==> src/rtl/arch_state_pkg.sv <==
// rtl/arch_state_pkg.sv - shared encodings for the architectural state unit
package arch_state_pkg;

  typedef enum logic [1:0] {
    PC_HOLD = 2'b00,
    PC_SEQ  = 2'b01,
    PC_LOAD = 2'b10,
    PC_RET  = 2'b11
  } pc_sel_e;

  typedef enum logic [1:0] {
    EXC_NONE     = 2'b00,
    EXC_EXT      = 2'b01,
    EXC_MISALIGN = 2'b10,
    EXC_TIMEOUT  = 2'b11
  } exc_cause_e;

  typedef enum logic [0:0] {
    FS_IDLE = 1'b0,
    FS_REQ  = 1'b1
  } fetch_state_e;

endpackage

==> src/rtl/en_reg.sv <==
// rtl/en_reg.sv - enable register with synchronous active-low reset
module en_reg #(
  parameter int unsigned W       = 32,
  parameter logic [W-1:0] RST_VAL = '0
) (
  input  logic         clk_i,
  input  logic         rst_ni,
  input  logic         en_i,
  input  logic [W-1:0] d_i,
  output logic [W-1:0] q_o
);

  always_ff @(posedge clk_i) begin
    if (!rst_ni) begin
      q_o <= RST_VAL;
    end else if (en_i) begin
      q_o <= d_i;
    end
  end

endmodule

==> src/rtl/arch_state_unit.sv <==
// rtl/arch_state_unit.sv - PC/IR/SR/EPC/ESR state with exception entry/return
// and a req/ack instruction fetch guarded by a watchdog.
module arch_state_unit
  import arch_state_pkg::*;
#(
  parameter int unsigned     XLEN       = 32,
  parameter logic [XLEN-1:0] RESET_VEC  = 32'h0040_0000,
  parameter logic [XLEN-1:0] EXC_VEC    = 32'h8000_0180,
  parameter int unsigned     ILEN_BYTES = 4,
  parameter int unsigned     SR_W       = 4,
  parameter int unsigned     TIMEOUT    = 15
) (
  input  logic            clock_i,
  input  logic            rst_i,
  input  logic [1:0]      pc_sel_i,
  input  logic            pc_we_i,
  input  logic [XLEN-1:0] pc_in_i,
  input  logic            exc_req_i,
  input  logic [SR_W-1:0] sr_in_i,
  input  logic [SR_W-1:0] sr_mask_i,
  input  logic            fetch_start_i,
  input  logic            imem_ack_i,
  input  logic [XLEN-1:0] imem_rdata_i,
  output logic            imem_req_o,
  output logic [XLEN-1:0] imem_addr_o,
  output logic [XLEN-1:0] pc_out_o,
  output logic [XLEN-1:0] ir_out_o,
  output logic            ir_valid_o,
  output logic            fetch_busy_o,
  output logic [SR_W-1:0] sr_out_o,
  output logic [XLEN-1:0] epc_out_o,
  output logic            exc_taken_o,
  output logic [1:0]      exc_cause_o
);

  localparam int CW = $clog2(TIMEOUT + 1);

  pc_sel_e         sel;
  fetch_state_e    state_q, state_d;
  exc_cause_e      cause_q, cause_d;
  logic [CW-1:0]   cnt_q, cnt_d;
  logic [XLEN-1:0] pc_q, pc_d, ir_q, epc_q, addr_q;
  logic [SR_W-1:0] sr_q, sr_d, esr_q;
  logic            ir_valid_q, taken_q;
  logic            in_req, timeout, misaligned, exc, ret, pc_en, fetch_done, fetch_go;

  assign sel = pc_sel_e'(pc_sel_i);

  always_comb begin
    in_req     = (state_q == FS_REQ);
    timeout    = in_req && !imem_ack_i && (cnt_q == CW'(TIMEOUT));
    misaligned = pc_we_i && (sel == PC_LOAD) && ((pc_in_i & XLEN'(ILEN_BYTES - 1)) != '0);
    exc        = timeout || exc_req_i || misaligned;
    ret        = !exc && pc_we_i && (sel == PC_RET);
    pc_en      = exc || (pc_we_i && (sel != PC_HOLD));
    fetch_done = in_req && imem_ack_i && !exc;
    fetch_go   = !in_req && fetch_start_i && !exc;

    if (timeout)        cause_d = EXC_TIMEOUT;
    else if (exc_req_i) cause_d = EXC_EXT;
    else                cause_d = EXC_MISALIGN;

    pc_d = pc_q;
    if (exc) begin
      pc_d = EXC_VEC;
    end else begin
      case (sel)
        PC_SEQ:  pc_d = pc_q + XLEN'(ILEN_BYTES);
        PC_LOAD: pc_d = pc_in_i;
        PC_RET:  pc_d = epc_q;
        default: pc_d = pc_q;
      endcase
    end

    if (exc)      sr_d = '0;
    else if (ret) sr_d = esr_q;
    else          sr_d = (sr_q & ~sr_mask_i) | (sr_in_i & sr_mask_i);

    // Counter holds the number of REQ cycles elapsed, including the current one.
    state_d = state_q;
    cnt_d   = cnt_q;
    if (exc || fetch_done) begin
      state_d = FS_IDLE;
      cnt_d   = '0;
    end else if (in_req) begin
      cnt_d = cnt_q + CW'(1);
    end else if (fetch_go) begin
      state_d = FS_REQ;
      cnt_d   = CW'(1);
    end
  end

  en_reg #(.W(XLEN), .RST_VAL(RESET_VEC)) u_pc (
    .clk_i(clock_i), .rst_ni(rst_i), .en_i(pc_en), .d_i(pc_d), .q_o(pc_q));
  en_reg #(.W(XLEN), .RST_VAL('0)) u_ir (
    .clk_i(clock_i), .rst_ni(rst_i), .en_i(fetch_done), .d_i(imem_rdata_i), .q_o(ir_q));
  en_reg #(.W(XLEN), .RST_VAL('0)) u_epc (
    .clk_i(clock_i), .rst_ni(rst_i), .en_i(exc), .d_i(pc_q), .q_o(epc_q));
  en_reg #(.W(SR_W), .RST_VAL('0)) u_esr (
    .clk_i(clock_i), .rst_ni(rst_i), .en_i(exc), .d_i(sr_q), .q_o(esr_q));

  always_ff @(posedge clock_i) begin
    if (!rst_i) begin
      sr_q       <= '0;
      ir_valid_q <= 1'b0;
      cause_q    <= EXC_NONE;
      taken_q    <= 1'b0;
      state_q    <= FS_IDLE;
      cnt_q      <= '0;
      addr_q     <= '0;
    end else begin
      sr_q    <= sr_d;
      taken_q <= exc;
      state_q <= state_d;
      cnt_q   <= cnt_d;
      if (exc)      cause_q <= cause_d;
      if (fetch_go) addr_q  <= pc_q;
      // A fetch only validates IR if its address still matches the PC.
      if (pc_en)           ir_valid_q <= 1'b0;
      else if (fetch_done) ir_valid_q <= (addr_q == pc_q);
    end
  end

  assign imem_req_o   = (state_q == FS_REQ);
  assign fetch_busy_o = (state_q != FS_IDLE);
  assign imem_addr_o  = addr_q;
  assign pc_out_o     = pc_q;
  assign ir_out_o     = ir_q;
  assign ir_valid_o   = ir_valid_q;
  assign sr_out_o     = sr_q;
  assign epc_out_o    = epc_q;
  assign exc_taken_o  = taken_q;
  assign exc_cause_o  = cause_q;

endmodule
==> config.mk <==
export PLATFORM = asap7
export DESIGN_NAME = arch_state_unit
export DESIGN_NICKNAME = d
export VERILOG_FILES = /design/src/rtl/arch_state_pkg.sv /design/src/rtl/en_reg.sv /design/src/rtl/arch_state_unit.sv
export SDC_FILE = /design/constraint.sdc
export NUM_CORES = 1
export LEC_CHECK = 0
export BUFFER_PORTS_ARGS = -buffer_cell BUFx4_ASAP7_75t_R
export CAP_MARGIN = 10
export CORE_ASPECT_RATIO = 1.4
export CORE_UTILIZATION = 46
export CORNER = BC
export DETAILED_ROUTE_END_ITERATION = 16
export PLACE_DENSITY_LB_ADDON = 0.3
export SYNTH_ARGS = -nofsm -noshare
export SYNTH_HDL_FRONTEND = slang
export SYNTH_SLANG_ARGS = --single-unit
==> constraint.sdc <==
# times in ps, capacitances in fF
create_clock -name clock_i -period 220 [get_ports clock_i]
set_input_delay 55 -clock clock_i [delete_from_list [all_inputs] [get_ports clock_i]]
set_output_delay 55 -clock clock_i [all_outputs]
set_load 5 [all_outputs]
==> metrics.json, run 1 <==
{
  "run_status": {"value": "finished, violations left"},
  "violated_checks": {"value": "negative setup slack"},
  "timing.final.crit_period": {"value": 221.0, "unit": "ps"},
  "synth_cell_type_count": {"value": 38},
  "cpMaxStageDelayCell": {"value": "DFFHQNx2"},
  "yosysTopAreaCellShare": {"value": 0.3861},
  "maximum_buffer_depth_of_the_clock_tree": {"value": 2},
  "rsz_0062_raised_after_global_routing": {"value": "true"},
  "total_switching_power": {"value": 0.7019, "unit": "mW"},
  "design.die.area": {"value": 304.7, "unit": "µm²"},
  "cts_hold_buf": {"value": 0},
  "ios": {"value": 218},
  "global_route.overflow_total": {"value": 0},
  "drt-initial-drc-count": {"value": 214},
  "critical_path_class": {"value": "reg -> reg"},
  "dieHeight": {"value": 20.26, "unit": "µm"},
  "detail-route-antenna-nets": {"value": 0},
  "coreArea": {"value": 235.4, "unit": "µm²"},
  "drive_gt1_frac": {"value": 0.5117},
  "path_delay_family": {"value": "compound AO/OA/AOI/OAI gates"},
  "dp_slack": {"value": -17.36, "unit": "ps"},
  "cell_internal_pwr": {"value": 2.017, "unit": "mW"},
  "start_kind": {"value": "flip-flop"},
  "ir_drop": {"value": 7.887, "unit": "mV"},
  "cp.buffers_inverters": {"value": 3},
  "dpl.hpwl": {"value": 2398, "unit": "µm"},
  "critical-path-max-stage-delay": {"value": 51, "unit": "ps"},
  "cell_occurring_most_often_along_the_worst_timing_path": {"value": "BUFx6f"},
  "worst_clock_skew": {"value": 3.917, "unit": "ps"},
  "number_of_warning_messages_in_the_yosys_log": {"value": 1},
  "syn_inst": {"value": 888},
  "worst_pin_slew": {"value": 90.74, "unit": "ps"},
  "gp_routability_congestion": {"value": 0.6383},
  "timing.max_cap.violations": {"value": 0},
  "finish.net_count": {"value": 1265},
  "crit_required": {"value": 278, "unit": "ps"},
  "sequentialPowerShare": {"value": 0.396},
  "largest_fanout_of_any_net_on_the_critical_path": {"value": 6},
  "min_path_type": {"value": "in -> reg"},
  "cts_inserted_buffers": {"value": 17},
  "start_util": {"value": 0.4652},
  "grt_util_all_layers": {"value": 0.1245},
  "cts_htree_levels": {"value": 4},
  "clk_pin_slew": {"value": 13, "unit": "ps"},
  "pwr-share-comb": {"value": 0.210},
  "p_leak": {"value": 106.8, "unit": "nW"},
  "layout.filler_cells": {"value": 1270},
  "antennaDiodeCount": {"value": 0},
  "worst-endpoint-arrival": {"value": 279, "unit": "ps"},
  "first_global_vias": {"value": 8931},
  "synth-seq-cells": {"value": 145},
  "crit_path_cells": {"value": "BUFx6f, NOR3x2, AOI21x1, BUFx6f, AND2x4, AND3x4, BUFx6f, AO21x1, AO32x2"},
  "end_of_flow_core_utilization": {"value": 0.6330},
  "timing.final.max_slew_violations": {"value": 0},
  "detailedRoute.firstPassIterationCount": {"value": 4},
  "power.share.switching": {"value": 0.2582},
  "finalNonFillerCells": {"value": 1330},
  "detail_route.vias_per_cell": {"value": 7.239},
  "critical_path_end_type": {"value": "flip-flop"},
  "cells_taking_the_most_area_after_synthesis": {"value": "DFFHQNx1 39%, OA211x2 12%, AO21x1 10%, INVx1 5.8%, NAND2x1 4.8%"},
  "grt_pass1_wl": {"value": 4747, "unit": "µm"},
  "drc": {"value": 0},
  "num_rows": {"value": 67},
  "seq_area_frac_synth": {"value": 0.3861},
  "wirelength": {"value": 3214, "unit": "µm"},
  "timing_hold_violations_final": {"value": 0},
  "detailroute.via_count": {"value": 9628},
  "clockPowerShare": {"value": 0.395},
  "cts_tree": {"value": "done"},
  "post_synth.cell_area_avg": {"value": 0.1233, "unit": "µm²"},
  "achievable-frequency": {"value": 4.524, "unit": "GHz"},
  "worst_slack": {"value": -1.029, "unit": "ps"},
  "die_width": {"value": 15.04, "unit": "µm"},
  "final_min_period_over_clock_period": {"value": 1.005},
  "synthesis.nets": {"value": 968},
  "setup_viol_count_final": {"value": 2},
  "avgRoutedWirePerCell": {"value": 2.417, "unit": "µm"},
  "p_per_area": {"value": 18240, "unit": "mW/mm²"},
  "yosysTopAreaCell": {"value": "DFFHQNx1"},
  "place_inst": {"value": 1279},
  "mappedNetlistArea": {"value": 109.5, "unit": "µm²"},
  "final_hold_slack": {"value": 17.47, "unit": "ps"},
  "numPortBuffers": {"value": 217},
  "grt_start_max_net_pins": {"value": 46},
  "worst_skew_pair.late_latency": {"value": 63, "unit": "ps"},
  "cts_num_sinks": {"value": 145},
  "worst_slew_margin_rel": {"value": 0.7164},
  "final.setup.tns": {"value": -1.224, "unit": "ps"},
  "clock_root_buffer": {"value": "BUFx4"},
  "syn2layout_area_growth": {"value": 36.08, "unit": "%"}
}
[worst paths after layout]
kind                                                 from                         to  slack [ps]  cells after the start
worst max-delay path              fetch_busy_o$_SDFF_PP0_  u_pc.q_o[18]$_SDFFE_PN0P_          -1                      9
worst max register to register    fetch_busy_o$_SDFF_PP0_  u_pc.q_o[18]$_SDFFE_PN0P_          -1                      9
worst min-delay path                     imem_rdata_i[14]  u_ir.q_o[14]$_SDFFE_PN0P_          17                      2
worst min register to register  u_pc.q_o[13]$_SDFFE_PN0P_  u_pc.q_o[13]$_SDFFE_PN0P_          51                      2
[state kept, by name, indices dropped and copies added (netlist names), 2 cells and up]
name         flops
imem_addr_o     32
u_epc.q_o       32
u_ir.q_o        32
u_pc.q_o        32
cnt_q            4
sr_out_o         4
u_esr.q_o        4
exc_cause_o      2
[metrics by stage]
step | total power, mW | area, µm²
6_report | 2.719 | 149.0
5_1_grt | 2.772 | 149.0
4_1_cts | 2.716 | 147.6
3_5_place_dp | 1.660 | 140.4
3_3_place_gp | 1.657 | 140.4
2_1_floorplan | 1.465 | 110.2
[cell usage in the layout (no fill, tap or decap), types with 16 or more instances in the layout]
master / n
OR3x1: 20
BUFx4: 216
DFFHQNx1: 143
INVx1: 126
BUFx10: 16
NAND2x1: 59
OA211x2: 115
INVx2: 19
OR4x1: 19
BUFx6f: 20
XOR2x2: 24
AO21x1: 130
BUFx3: 99
AND2x2: 34
[power by group through the flow]
stage | clock, mW | combinational, mW | sequential [mW]
after detailed placement | 0 | 0.556 | 1.10
final | 1.07 | 0.570 | 1.08
after global routing | 1.11 | 0.587 | 1.08
after global placement | 0 | 0.553 | 1.10
after CTS | 1.08 | 0.564 | 1.08
after floorplan | 0 | 0.359 | 1.11
[cell usage after synthesis]
cell type	n
AO22x1	12
NOR3x1	4
AND3x1	13
AO22x2	1
OR4x1	19
NAND2x2	2
INVx3	1
AND2x4	1
XOR2x2	24
AND2x2	37
OR4x2	2
OR3x2	1
BUFx4f	3
AO32x2	1
DFFHQNx1	145
AO32x1	14
XNOR2x2	4
BUFx3	14
AO221x1	5
AOI21x1	8
NAND2x1	60
NOR2x1	10
OA211x2	115
AND5x1	1
INVx2	1
OA21x2	12
INVx1	145
OR3x1	22
AOI221x1	1
OR2x2	10
BUFx6f	6
AND4x1	2
AO21x1	130
OAI21x1	14
BUFx2	42
OR5x1	4
AOI211x1	1
AOI22x1	1
[final cells by class]
cell class / count / area (µm²) / area share
tap: 134 / 3.907 / 0.02622
multi-input combinational: 532 / 55.97 / 0.3756
sequential: 145 / 42.31 / 0.2839
timing repair buffer: 342 / 34.47 / 0.2313
clock buffer: 24 / 5.088 / 0.03415
clock inverter: 6 / 0.4666 / 0.003131
inverter: 147 / 6.809 / 0.04569
[logic make-up (layout without fill, tap and decap cells)]
| logic type | count (synthesis) | count (layout) | synth area share |
|---|---|---|---|
| buffers and inverters | 212 | 519 | 0.1094 |
| xor gates and xnor gates | 28 | 28 | 0.04101 |
| and+or+nand+nor | 188 | 189 | 0.1592 |
| AOI/OAI and AO/OA | 315 | 315 | 0.3042 |
| DFF | 145 | 145 | 0.3861 |
[per-layer routing]
| metal | global-route usage | routed length (µm) |
|---|---|---|
| M2 | 0.2567 | 1079 |
| M3 | 0.2699 | 1657 |
| M4 | 0.03932 | 364 |
| M5 | 0.03653 | 113 |
| M6 | 0 | 0 |
| M7 | 0 | 0 |
[what timing repair did]
item / in CTS / in global routing
setup endpoints to repair: 11 / 86
setup buffers: 10 / 5
pin swaps: 1 / 8
gates cloned: 2 / 5
gates resized for setup: 16 / 28
No activity file was read; power rests on OpenSTA's default activity.
==> run 2: changes to the inputs <==
--- a/config.mk
+++ b/config.mk
@@ -10,8 +10,10 @@
 export CORE_ASPECT_RATIO = 1.4
 export CORE_UTILIZATION = 46
 export CORNER = BC
+export CTS_CLUSTER_DIAMETER = 25
 export DETAILED_ROUTE_END_ITERATION = 16
-export PLACE_DENSITY_LB_ADDON = 0.3
+export PLACE_DENSITY = 0.76
+export SETUP_SLACK_MARGIN = 40.0
 export SYNTH_ARGS = -nofsm -noshare
 export SYNTH_HDL_FRONTEND = slang
 export SYNTH_SLANG_ARGS = --single-unit
==> run 2 against run 1 <==
Net effect:
- the run now ends clean
- count of clock-buffer cells in the layout is 1 higher
- sequential share of layout area is 4.4 points lower
- design area is 18% higher
- core utilization is 12 points higher
- final cell count is 14% higher
- hold slack worse by 2.6 ps
- sequential power hardly changed
- non-clock buffer count is 190 higher
- fmax is 1.9% higher
- worst setup slack better by 4.2 ps
==> metrics.json, run 2 (same netlist as run 1, synthesis figures left out) <==
{
  "run_status": {"value": "finished, final reports clean"},
  "detail-route-antenna-nets": {"value": 0},
  "grt_util_all_layers": {"value": 0.1428},
  "die_width": {"value": 15.04, "unit": "µm"},
  "m3_wirelength": {"value": 2061, "unit": "µm"},
  "worst_slack": {"value": 3.198, "unit": "ps"},
  "finalNonFillerCells": {"value": 1522},
  "place_inst": {"value": 1272},
  "timing.max_cap.violations": {"value": 0},
  "rsz_0062_raised_after_global_routing": {"value": "true"},
  "end_of_flow_core_utilization": {"value": 0.7494},
  "coreArea": {"value": 235.4, "unit": "µm²"},
  "p_per_area": {"value": 16100, "unit": "mW/mm²"},
  "grt_busiest_layer": {"value": "M3"},
  "grt_start_max_net_pins": {"value": 65},
  "numPortBuffers": {"value": 217},
  "final_hold_slack": {"value": 14.85, "unit": "ps"},
  "critical_path_end_type": {"value": "flip-flop"},
  "layout.filler_cells": {"value": 941},
  "largest_fanout_of_any_net_on_the_critical_path": {"value": 8},
  "grt_use_m4": {"value": 0.03867},
  "cts_hold_buf": {"value": 0},
  "drt-initial-drc-count": {"value": 296},
  "detailedRoute.firstPassIterationCount": {"value": 5},
  "cts_inserted_buffers": {"value": 17},
  "avgRoutedWirePerCell": {"value": 2.596, "unit": "µm"},
  "worst-endpoint-arrival": {"value": 273, "unit": "ps"},
  "worst_clock_skew": {"value": 6.566, "unit": "ps"},
  "final_min_period_over_clock_period": {"value": 0.9855},
  "min_path_type": {"value": "in -> reg"},
  "critical_path_class": {"value": "reg -> reg"},
  "worst_slew_margin_rel": {"value": 0.6524},
  "drc": {"value": 0},
  "dp_slack": {"value": -12.86, "unit": "ps"},
  "worst_skew_pair.late_latency": {"value": 66, "unit": "ps"},
  "final.setup.tns": {"value": 0, "unit": "ps"},
  "design.die.area": {"value": 304.7, "unit": "µm²"},
  "dpl.hpwl": {"value": 2390, "unit": "µm"},
  "groute.layer.m3.usage": {"value": 0.3173},
  "crit_required": {"value": 276, "unit": "ps"},
  "antennaDiodeCount": {"value": 0},
  "gp_routability_congestion": {"value": 0.6159},
  "finish.net_count": {"value": 1456},
  "clock_root_buffer": {"value": "BUFx4"},
  "worst_pin_slew": {"value": 111.2, "unit": "ps"},
  "grt_pass1_wl": {"value": 5429, "unit": "µm"},
  "first_global_vias": {"value": 9975},
  "m4WireLength": {"value": 520, "unit": "µm"},
  "syn2layout_area_growth": {"value": 61.10, "unit": "%"},
  "start_kind": {"value": "flip-flop"},
  "drive_gt1_frac": {"value": 0.6434},
  "clk_pin_slew": {"value": 12, "unit": "ps"},
  "ios": {"value": 218},
  "maximum_buffer_depth_of_the_clock_tree": {"value": 2},
  "num_rows": {"value": 67},
  "global_route.overflow_total": {"value": 0},
  "dieHeight": {"value": 20.26, "unit": "µm"},
  "ir_drop": {"value": 6.743, "unit": "mV"},
  "routedLengthm2": {"value": 1164, "unit": "µm"},
  "start_util": {"value": 0.4652},
  "p_leak": {"value": 146.3, "unit": "nW"},
  "timing.final.max_slew_violations": {"value": 0},
  "layout.cells.most_common": {"value": "BUFx3"},
  "detailroute.via_count": {"value": 11212},
  "timing_hold_violations_final": {"value": 0},
  "timing.final.crit_period": {"value": 216.8, "unit": "ps"},
  "wirelength": {"value": 3951, "unit": "µm"},
  "setup_viol_count_final": {"value": 0},
  "grt_use_m2": {"value": 0.2841},
  "cts_num_sinks": {"value": 145},
  "detail_route.vias_per_cell": {"value": 7.367},
  "cts_tree": {"value": "done"},
  "achievable-frequency": {"value": 4.613, "unit": "GHz"},
  "final_cell_mix": {"value": "260 x BUFx3, 175 x BUFx6f, 142 x DFFHQNx1"},
  "cts_htree_levels": {"value": 4}
}
[run 2: cell types whose count changed in the layout (fill, tap and decap cells not counted), moves of 8 or more]
cell / before / now
BUFx6f: 20 / 175
BUFx3: 99 / 260
INVx1: 126 / 51
BUFx12f: 1 / 9
INVx2: 19 / 70
BUFx4: 216 / 82
INVx3: 6 / 21
[run 2: per-stage QoR]
stage / power (mW) / cell area, µm²
global placement: 1.657 / 140.0
global route: 2.886 / 176.4
CTS: 2.772 / 167.7
finish: 2.841 / 176.4
detailed placement: 1.660 / 140.0
floorplan: 1.470 / 111.1
[run 2: worst max-delay path, stage by stage (launching register included)]
cell and delay (ps):
DFFHQNx2 47, BUFx6f 16, NOR3x2 10, AOI21x1 12
BUFx6f 17, NAND2x2 8, OR3x2 39, BUFx6f 23
NAND2x2 10, OA211x2 20
[run 2: worst paths after layout]
kind / slack [ps] / end / start / cells after the start
max: 3 / u_ir.q_o[1]$_SDFFE_PN0P_ / fetch_busy_o$_SDFF_PP0_ / 9
min: 15 / u_ir.q_o[11]$_SDFFE_PN0P_ / imem_rdata_i[11] / 2
max reg2reg: 3 / u_ir.q_o[1]$_SDFFE_PN0P_ / fetch_busy_o$_SDFF_PP0_ / 9
min reg2reg: 55 / u_epc.q_o[17]$_SDFFE_PN0P_ / u_epc.q_o[17]$_SDFFE_PN0P_ / 2
[run 2: timing repair]
item	in CTS	in global routing
setup endpoints to repair	247	281
endpoints found under the hold margin	0	0
setup buffers	147	55
pin swaps	31	26
resized for setup	396	93
gates cloned	11	6
[run 2: layout make-up]
cell class / instances / area, µm² / area share
flip-flops and latches: 145 / 42.33 / 0.2399
clock buffers: 25 / 4.768 / 0.02702
inverters: 147 / 8.384 / 0.04752
repair buffers: 532 / 59.62 / 0.3379
well taps: 134 / 3.907 / 0.02215
clock inverters: 6 / 0.4957 / 0.002810
multi-input cells: 533 / 56.92 / 0.3226
[run 2: power breakdown]
group / internal [mW] / switching (mW)
sequential: 1.05 / 0.0289
clock: 0.611 / 0.419
combinational: 0.412 / 0.319
[run 2: per-layer routing]
layer / vias to the layer above / share of wire
M1: 4028 / -
M2: 5908 / 0.29
M3: 1081 / 0.52
M4: 195 / 0.13
M5: 0 / 0.052
M6: 0 / 0
M7: - / 0
==> run 3: changes to the inputs <==
--- a/config.mk
+++ b/config.mk
@@ -5,6 +5,7 @@
 export SDC_FILE = /design/constraint.sdc
 export NUM_CORES = 1
 export LEC_CHECK = 0
+export ABC_AREA = 1
 export BUFFER_PORTS_ARGS = -buffer_cell BUFx4_ASAP7_75t_R
 export CAP_MARGIN = 10
 export CORE_ASPECT_RATIO = 1.4
==> run 3 against run 2 <==
Net effect:
- design area grew 8.1%
- synthesized cell count decreased by 2.1%
- critical path type unchanged
- critical path depth rose by 2
- clock skew shrank 1.7 ps
==> metrics.json, run 3 <==
{
  "first_global_vias": {"value": 9660},
  "drive_gt1_frac": {"value": 0.6385},
  "synth_top_flop_cell": {"value": "DFFHQNx1"},
  "yosysTopAreaCellShare": {"value": 0.3697},
  "die_width": {"value": 15.33, "unit": "µm"},
  "async_flop_share": {"value": 0},
  "worstRegToRegCells": {"value": 11},
  "synthesis.nets": {"value": 949},
  "yosys.cell_count.top_type": {"value": "INVx1"},
  "worst_pin_slew": {"value": 133.1, "unit": "ps"},
  "avgRoutedWirePerCell": {"value": 2.433, "unit": "µm"},
  "dieHeight": {"value": 20.66, "unit": "µm"},
  "detailroute.via_count": {"value": 10683},
  "cts_htree_levels": {"value": 4},
  "detailedRoute.firstPassIterationCount": {"value": 4},
  "clk_pin_slew": {"value": 12, "unit": "ps"},
  "min_path_type": {"value": "in -> reg"},
  "p_per_area": {"value": 15450, "unit": "mW/mm²"},
  "finalNonFillerCells": {"value": 1569},
  "cells_taking_the_most_area_after_synthesis": {"value": "DFFHQNx1 37%, AOI21x1 9.8%, OAI21x1 8.4%, INVx1 6.1%, AO22x1 4.7%"},
  "synth-seq-cells": {"value": 145},
  "design_power_total": {"value": 2.946, "unit": "mW"},
  "m4WireLength": {"value": 461, "unit": "µm"},
  "cts_tree": {"value": "done"},
  "syn_inst": {"value": 869},
  "gp_routability_congestion": {"value": 0.5872},
  "clock_root_buffer": {"value": "BUFx4"},
  "seq_area_frac_synth": {"value": 0.3697},
  "m3_wirelength": {"value": 2028, "unit": "µm"},
  "dpl.hpwl": {"value": 2111, "unit": "µm"},
  "wirelength": {"value": 3818, "unit": "µm"},
  "post_synth_xor_area_fraction": {"value": 0.05890},
  "top_post_synthesis_cells_by_count": {"value": "160 x INVx1, 145 x DFFHQNx1, 96 x AOI21x1"},
  "setup_viol_count_final": {"value": 0},
  "grt_util_all_layers": {"value": 0.1311},
  "start_kind": {"value": "flip-flop"},
  "start_util": {"value": 0.4689},
  "final_cell_mix": {"value": "300 x BUFx3, 193 x BUFx6f, 130 x DFFHQNx1"},
  "coreArea": {"value": 243.9, "unit": "µm²"},
  "ir_drop": {"value": 6.999, "unit": "mV"},
  "post_synth.cell_area_avg": {"value": 0.1316, "unit": "µm²"},
  "timing.final.max_slew_violations": {"value": 0},
  "worst_clock_skew": {"value": 4.885, "unit": "ps"},
  "drc": {"value": 0},
  "synth_compound_area_frac": {"value": 0.3230},
  "layout.cells.most_common": {"value": "BUFx3"},
  "ios": {"value": 218},
  "drt-initial-drc-count": {"value": 137},
  "synth_fa_ha_area_frac": {"value": 0},
  "worst-endpoint-arrival": {"value": 268, "unit": "ps"},
  "main_combinational_cell_family_by_area_after_synthesis": {"value": "compound AO/OA/AOI/OAI gates"},
  "design.die.area": {"value": 316.6, "unit": "µm²"},
  "mappedNetlistArea": {"value": 114.4, "unit": "µm²"},
  "numPortBuffers": {"value": 217},
  "run_status": {"value": "finished, final reports clean"},
  "worst_slew_margin_rel": {"value": 0.5842},
  "rsz_0062_raised_after_global_routing": {"value": "true"},
  "synth_simple_gate_area_share": {"value": 0.1387},
  "yosysTopAreaCell": {"value": "DFFHQNx1"},
  "crit_required": {"value": 272, "unit": "ps"},
  "global_route.overflow_total": {"value": 0},
  "detail-route-antenna-nets": {"value": 0},
  "grt_pass1_wl": {"value": 5143, "unit": "µm"},
  "timing.max_cap.violations": {"value": 0},
  "worstHoldPathCells": {"value": 3},
  "synth_cell_type_count": {"value": 38},
  "num_rows": {"value": 68},
  "final_hold_slack": {"value": 10.16, "unit": "ps"},
  "place_inst": {"value": 1229},
  "timing.final.crit_period": {"value": 216.2, "unit": "ps"},
  "number_of_warning_messages_in_the_yosys_log": {"value": 1},
  "detail_route.vias_per_cell": {"value": 6.809},
  "finish.net_count": {"value": 1501},
  "achievable-frequency": {"value": 4.626, "unit": "GHz"},
  "cts_inserted_buffers": {"value": 17},
  "p_leak": {"value": 158.2, "unit": "nW"},
  "critical_path_end_type": {"value": "flip-flop"},
  "timing_hold_violations_final": {"value": 0},
  "grt_start_max_net_pins": {"value": 33},
  "worst_skew_pair.late_latency": {"value": 65, "unit": "ps"},
  "cts_num_sinks": {"value": 145},
  "maximum_buffer_depth_of_the_clock_tree": {"value": 2},
  "final_min_period_over_clock_period": {"value": 0.9827},
  "syn2layout_area_growth": {"value": 66.70, "unit": "%"},
  "critical_path_class": {"value": "reg -> reg"},
  "largest_fanout_of_any_net_on_the_critical_path": {"value": 5},
  "antennaDiodeCount": {"value": 0},
  "routedLengthm2": {"value": 1109, "unit": "µm"}
}
[run 3: cell count changes in the layout (fill, tap and decap cells not counted), moves of 25 or more]
cell,before,now
OAI21x1,14,82
AO21x1,130,23
NAND2x1,52,25
AO22x2,4,39
BUFx3,260,300
NOR2x1,9,34
AOI21x1,8,96
OA211x2,115,0
XNOR2x2,4,32
[run 3: final timing paths]
| path | end | slack [ps] | startpoint |
|---|---|---|---|
| max reg2reg | u_pc.q_o[22]$_SDFFE_PN1P_ | 4 | fetch_busy_o$_SDFF_PP0_ |
| min reg2reg | u_ir.q_o[21]$_SDFFE_PN0P_ | 37 | u_ir.q_o[21]$_SDFFE_PN0P_ |
| max | u_pc.q_o[22]$_SDFFE_PN1P_ | 4 | fetch_busy_o$_SDFF_PP0_ |
| min | u_ir.q_o[6]$_SDFFE_PN0P_ | 10 | imem_rdata_i[6] |
[run 3: power breakdown]
| part | total, mW | internal (mW) | leakage, nW | switching [mW] |
|---|---|---|---|---|
| registers | 1.06 | 1.04 | 24.4 | 0.0232 |
| clock network | 1.21 | 0.793 | 6.09 | 0.419 |
| logic | 0.672 | 0.360 | 128 | 0.313 |
| total | 2.95 | 2.19 | 158 | 0.755 |
[run 3: area by class of cell]
class / instances / area [µm²]
Clock buffer: 27 / 6.080
Clock inverter: 4 / 0.2916
Fill cell: 847 / 53.25
Inverter: 164 / 9.433
Multi-Input combinational cell: 501 / 61.63
Sequential cell: 145 / 42.50
Tap cell: 136 / 3.966
Timing Repair Buffer: 588 / 66.35
Timing Repair inverter: 4 / 0.3937
[run 3: through the flow]
stage / worst slack, ps / setup TNS, ps / utilization / cell area [µm²]
after CTS: 12.29 / 0 / 0.7352 / 179.3
after global routing: -1.716 / -1.716 / 0.7817 / 190.6
after global placement: -2.714 / -23.82 / 0.5844 / 142.5
after floorplan: 1.913 / 0 / - / 115.8
after detailed placement: -5.493 / -66.91 / 0.5844 / 142.5
final: 3.815 / 0 / 0.7817 / 190.6
[run 3: kinds of logic (layout without fill, tap and decap cells)]
group | after synthesis | after routing
AO/OA/AOI/OAI | 307 | 307
XOR/XNOR | 42 | 42
AND/OR/NAND/NOR | 152 | 152
buffers and inverters | 223 | 787
flip-flops | 145 | 145
[run 3: what timing repair did]
item / CTS / global route
hold endpoints to repair: 0 / 0
gates cloned: 19 / 2
setup endpoints to repair: 281 / 281
hold buffers: 0 / 0
pin swaps: 70 / 48
setup buffers: 198 / 90
gates resized for setup: 441 / 126
[run 3: critical path: stages, from the launching register on]
cell and delay [ps]:
DFFHQNx2 52, NOR2x1 13, INVx2 7, OAI21x1 15, BUFx3 16, BUFx6f 15, NOR3x2 14, NAND2x2 19
BUFx6f 16, BUFx12f 13, NOR2x2 8, AOI21x1 11
[run 3: per-layer routing]
metal | part of all wire | up-vias | global-route usage
M1 | - | 3932 | -
M2 | 0.29 | 5743 | 0.2594
M3 | 0.53 | 830 | 0.2819
M4 | 0.12 | 174 | 0.04100
M5 | 0.057 | 4 | 0.05339
M6 | 0 | 0 | 0
M7 | 0 | - | 0
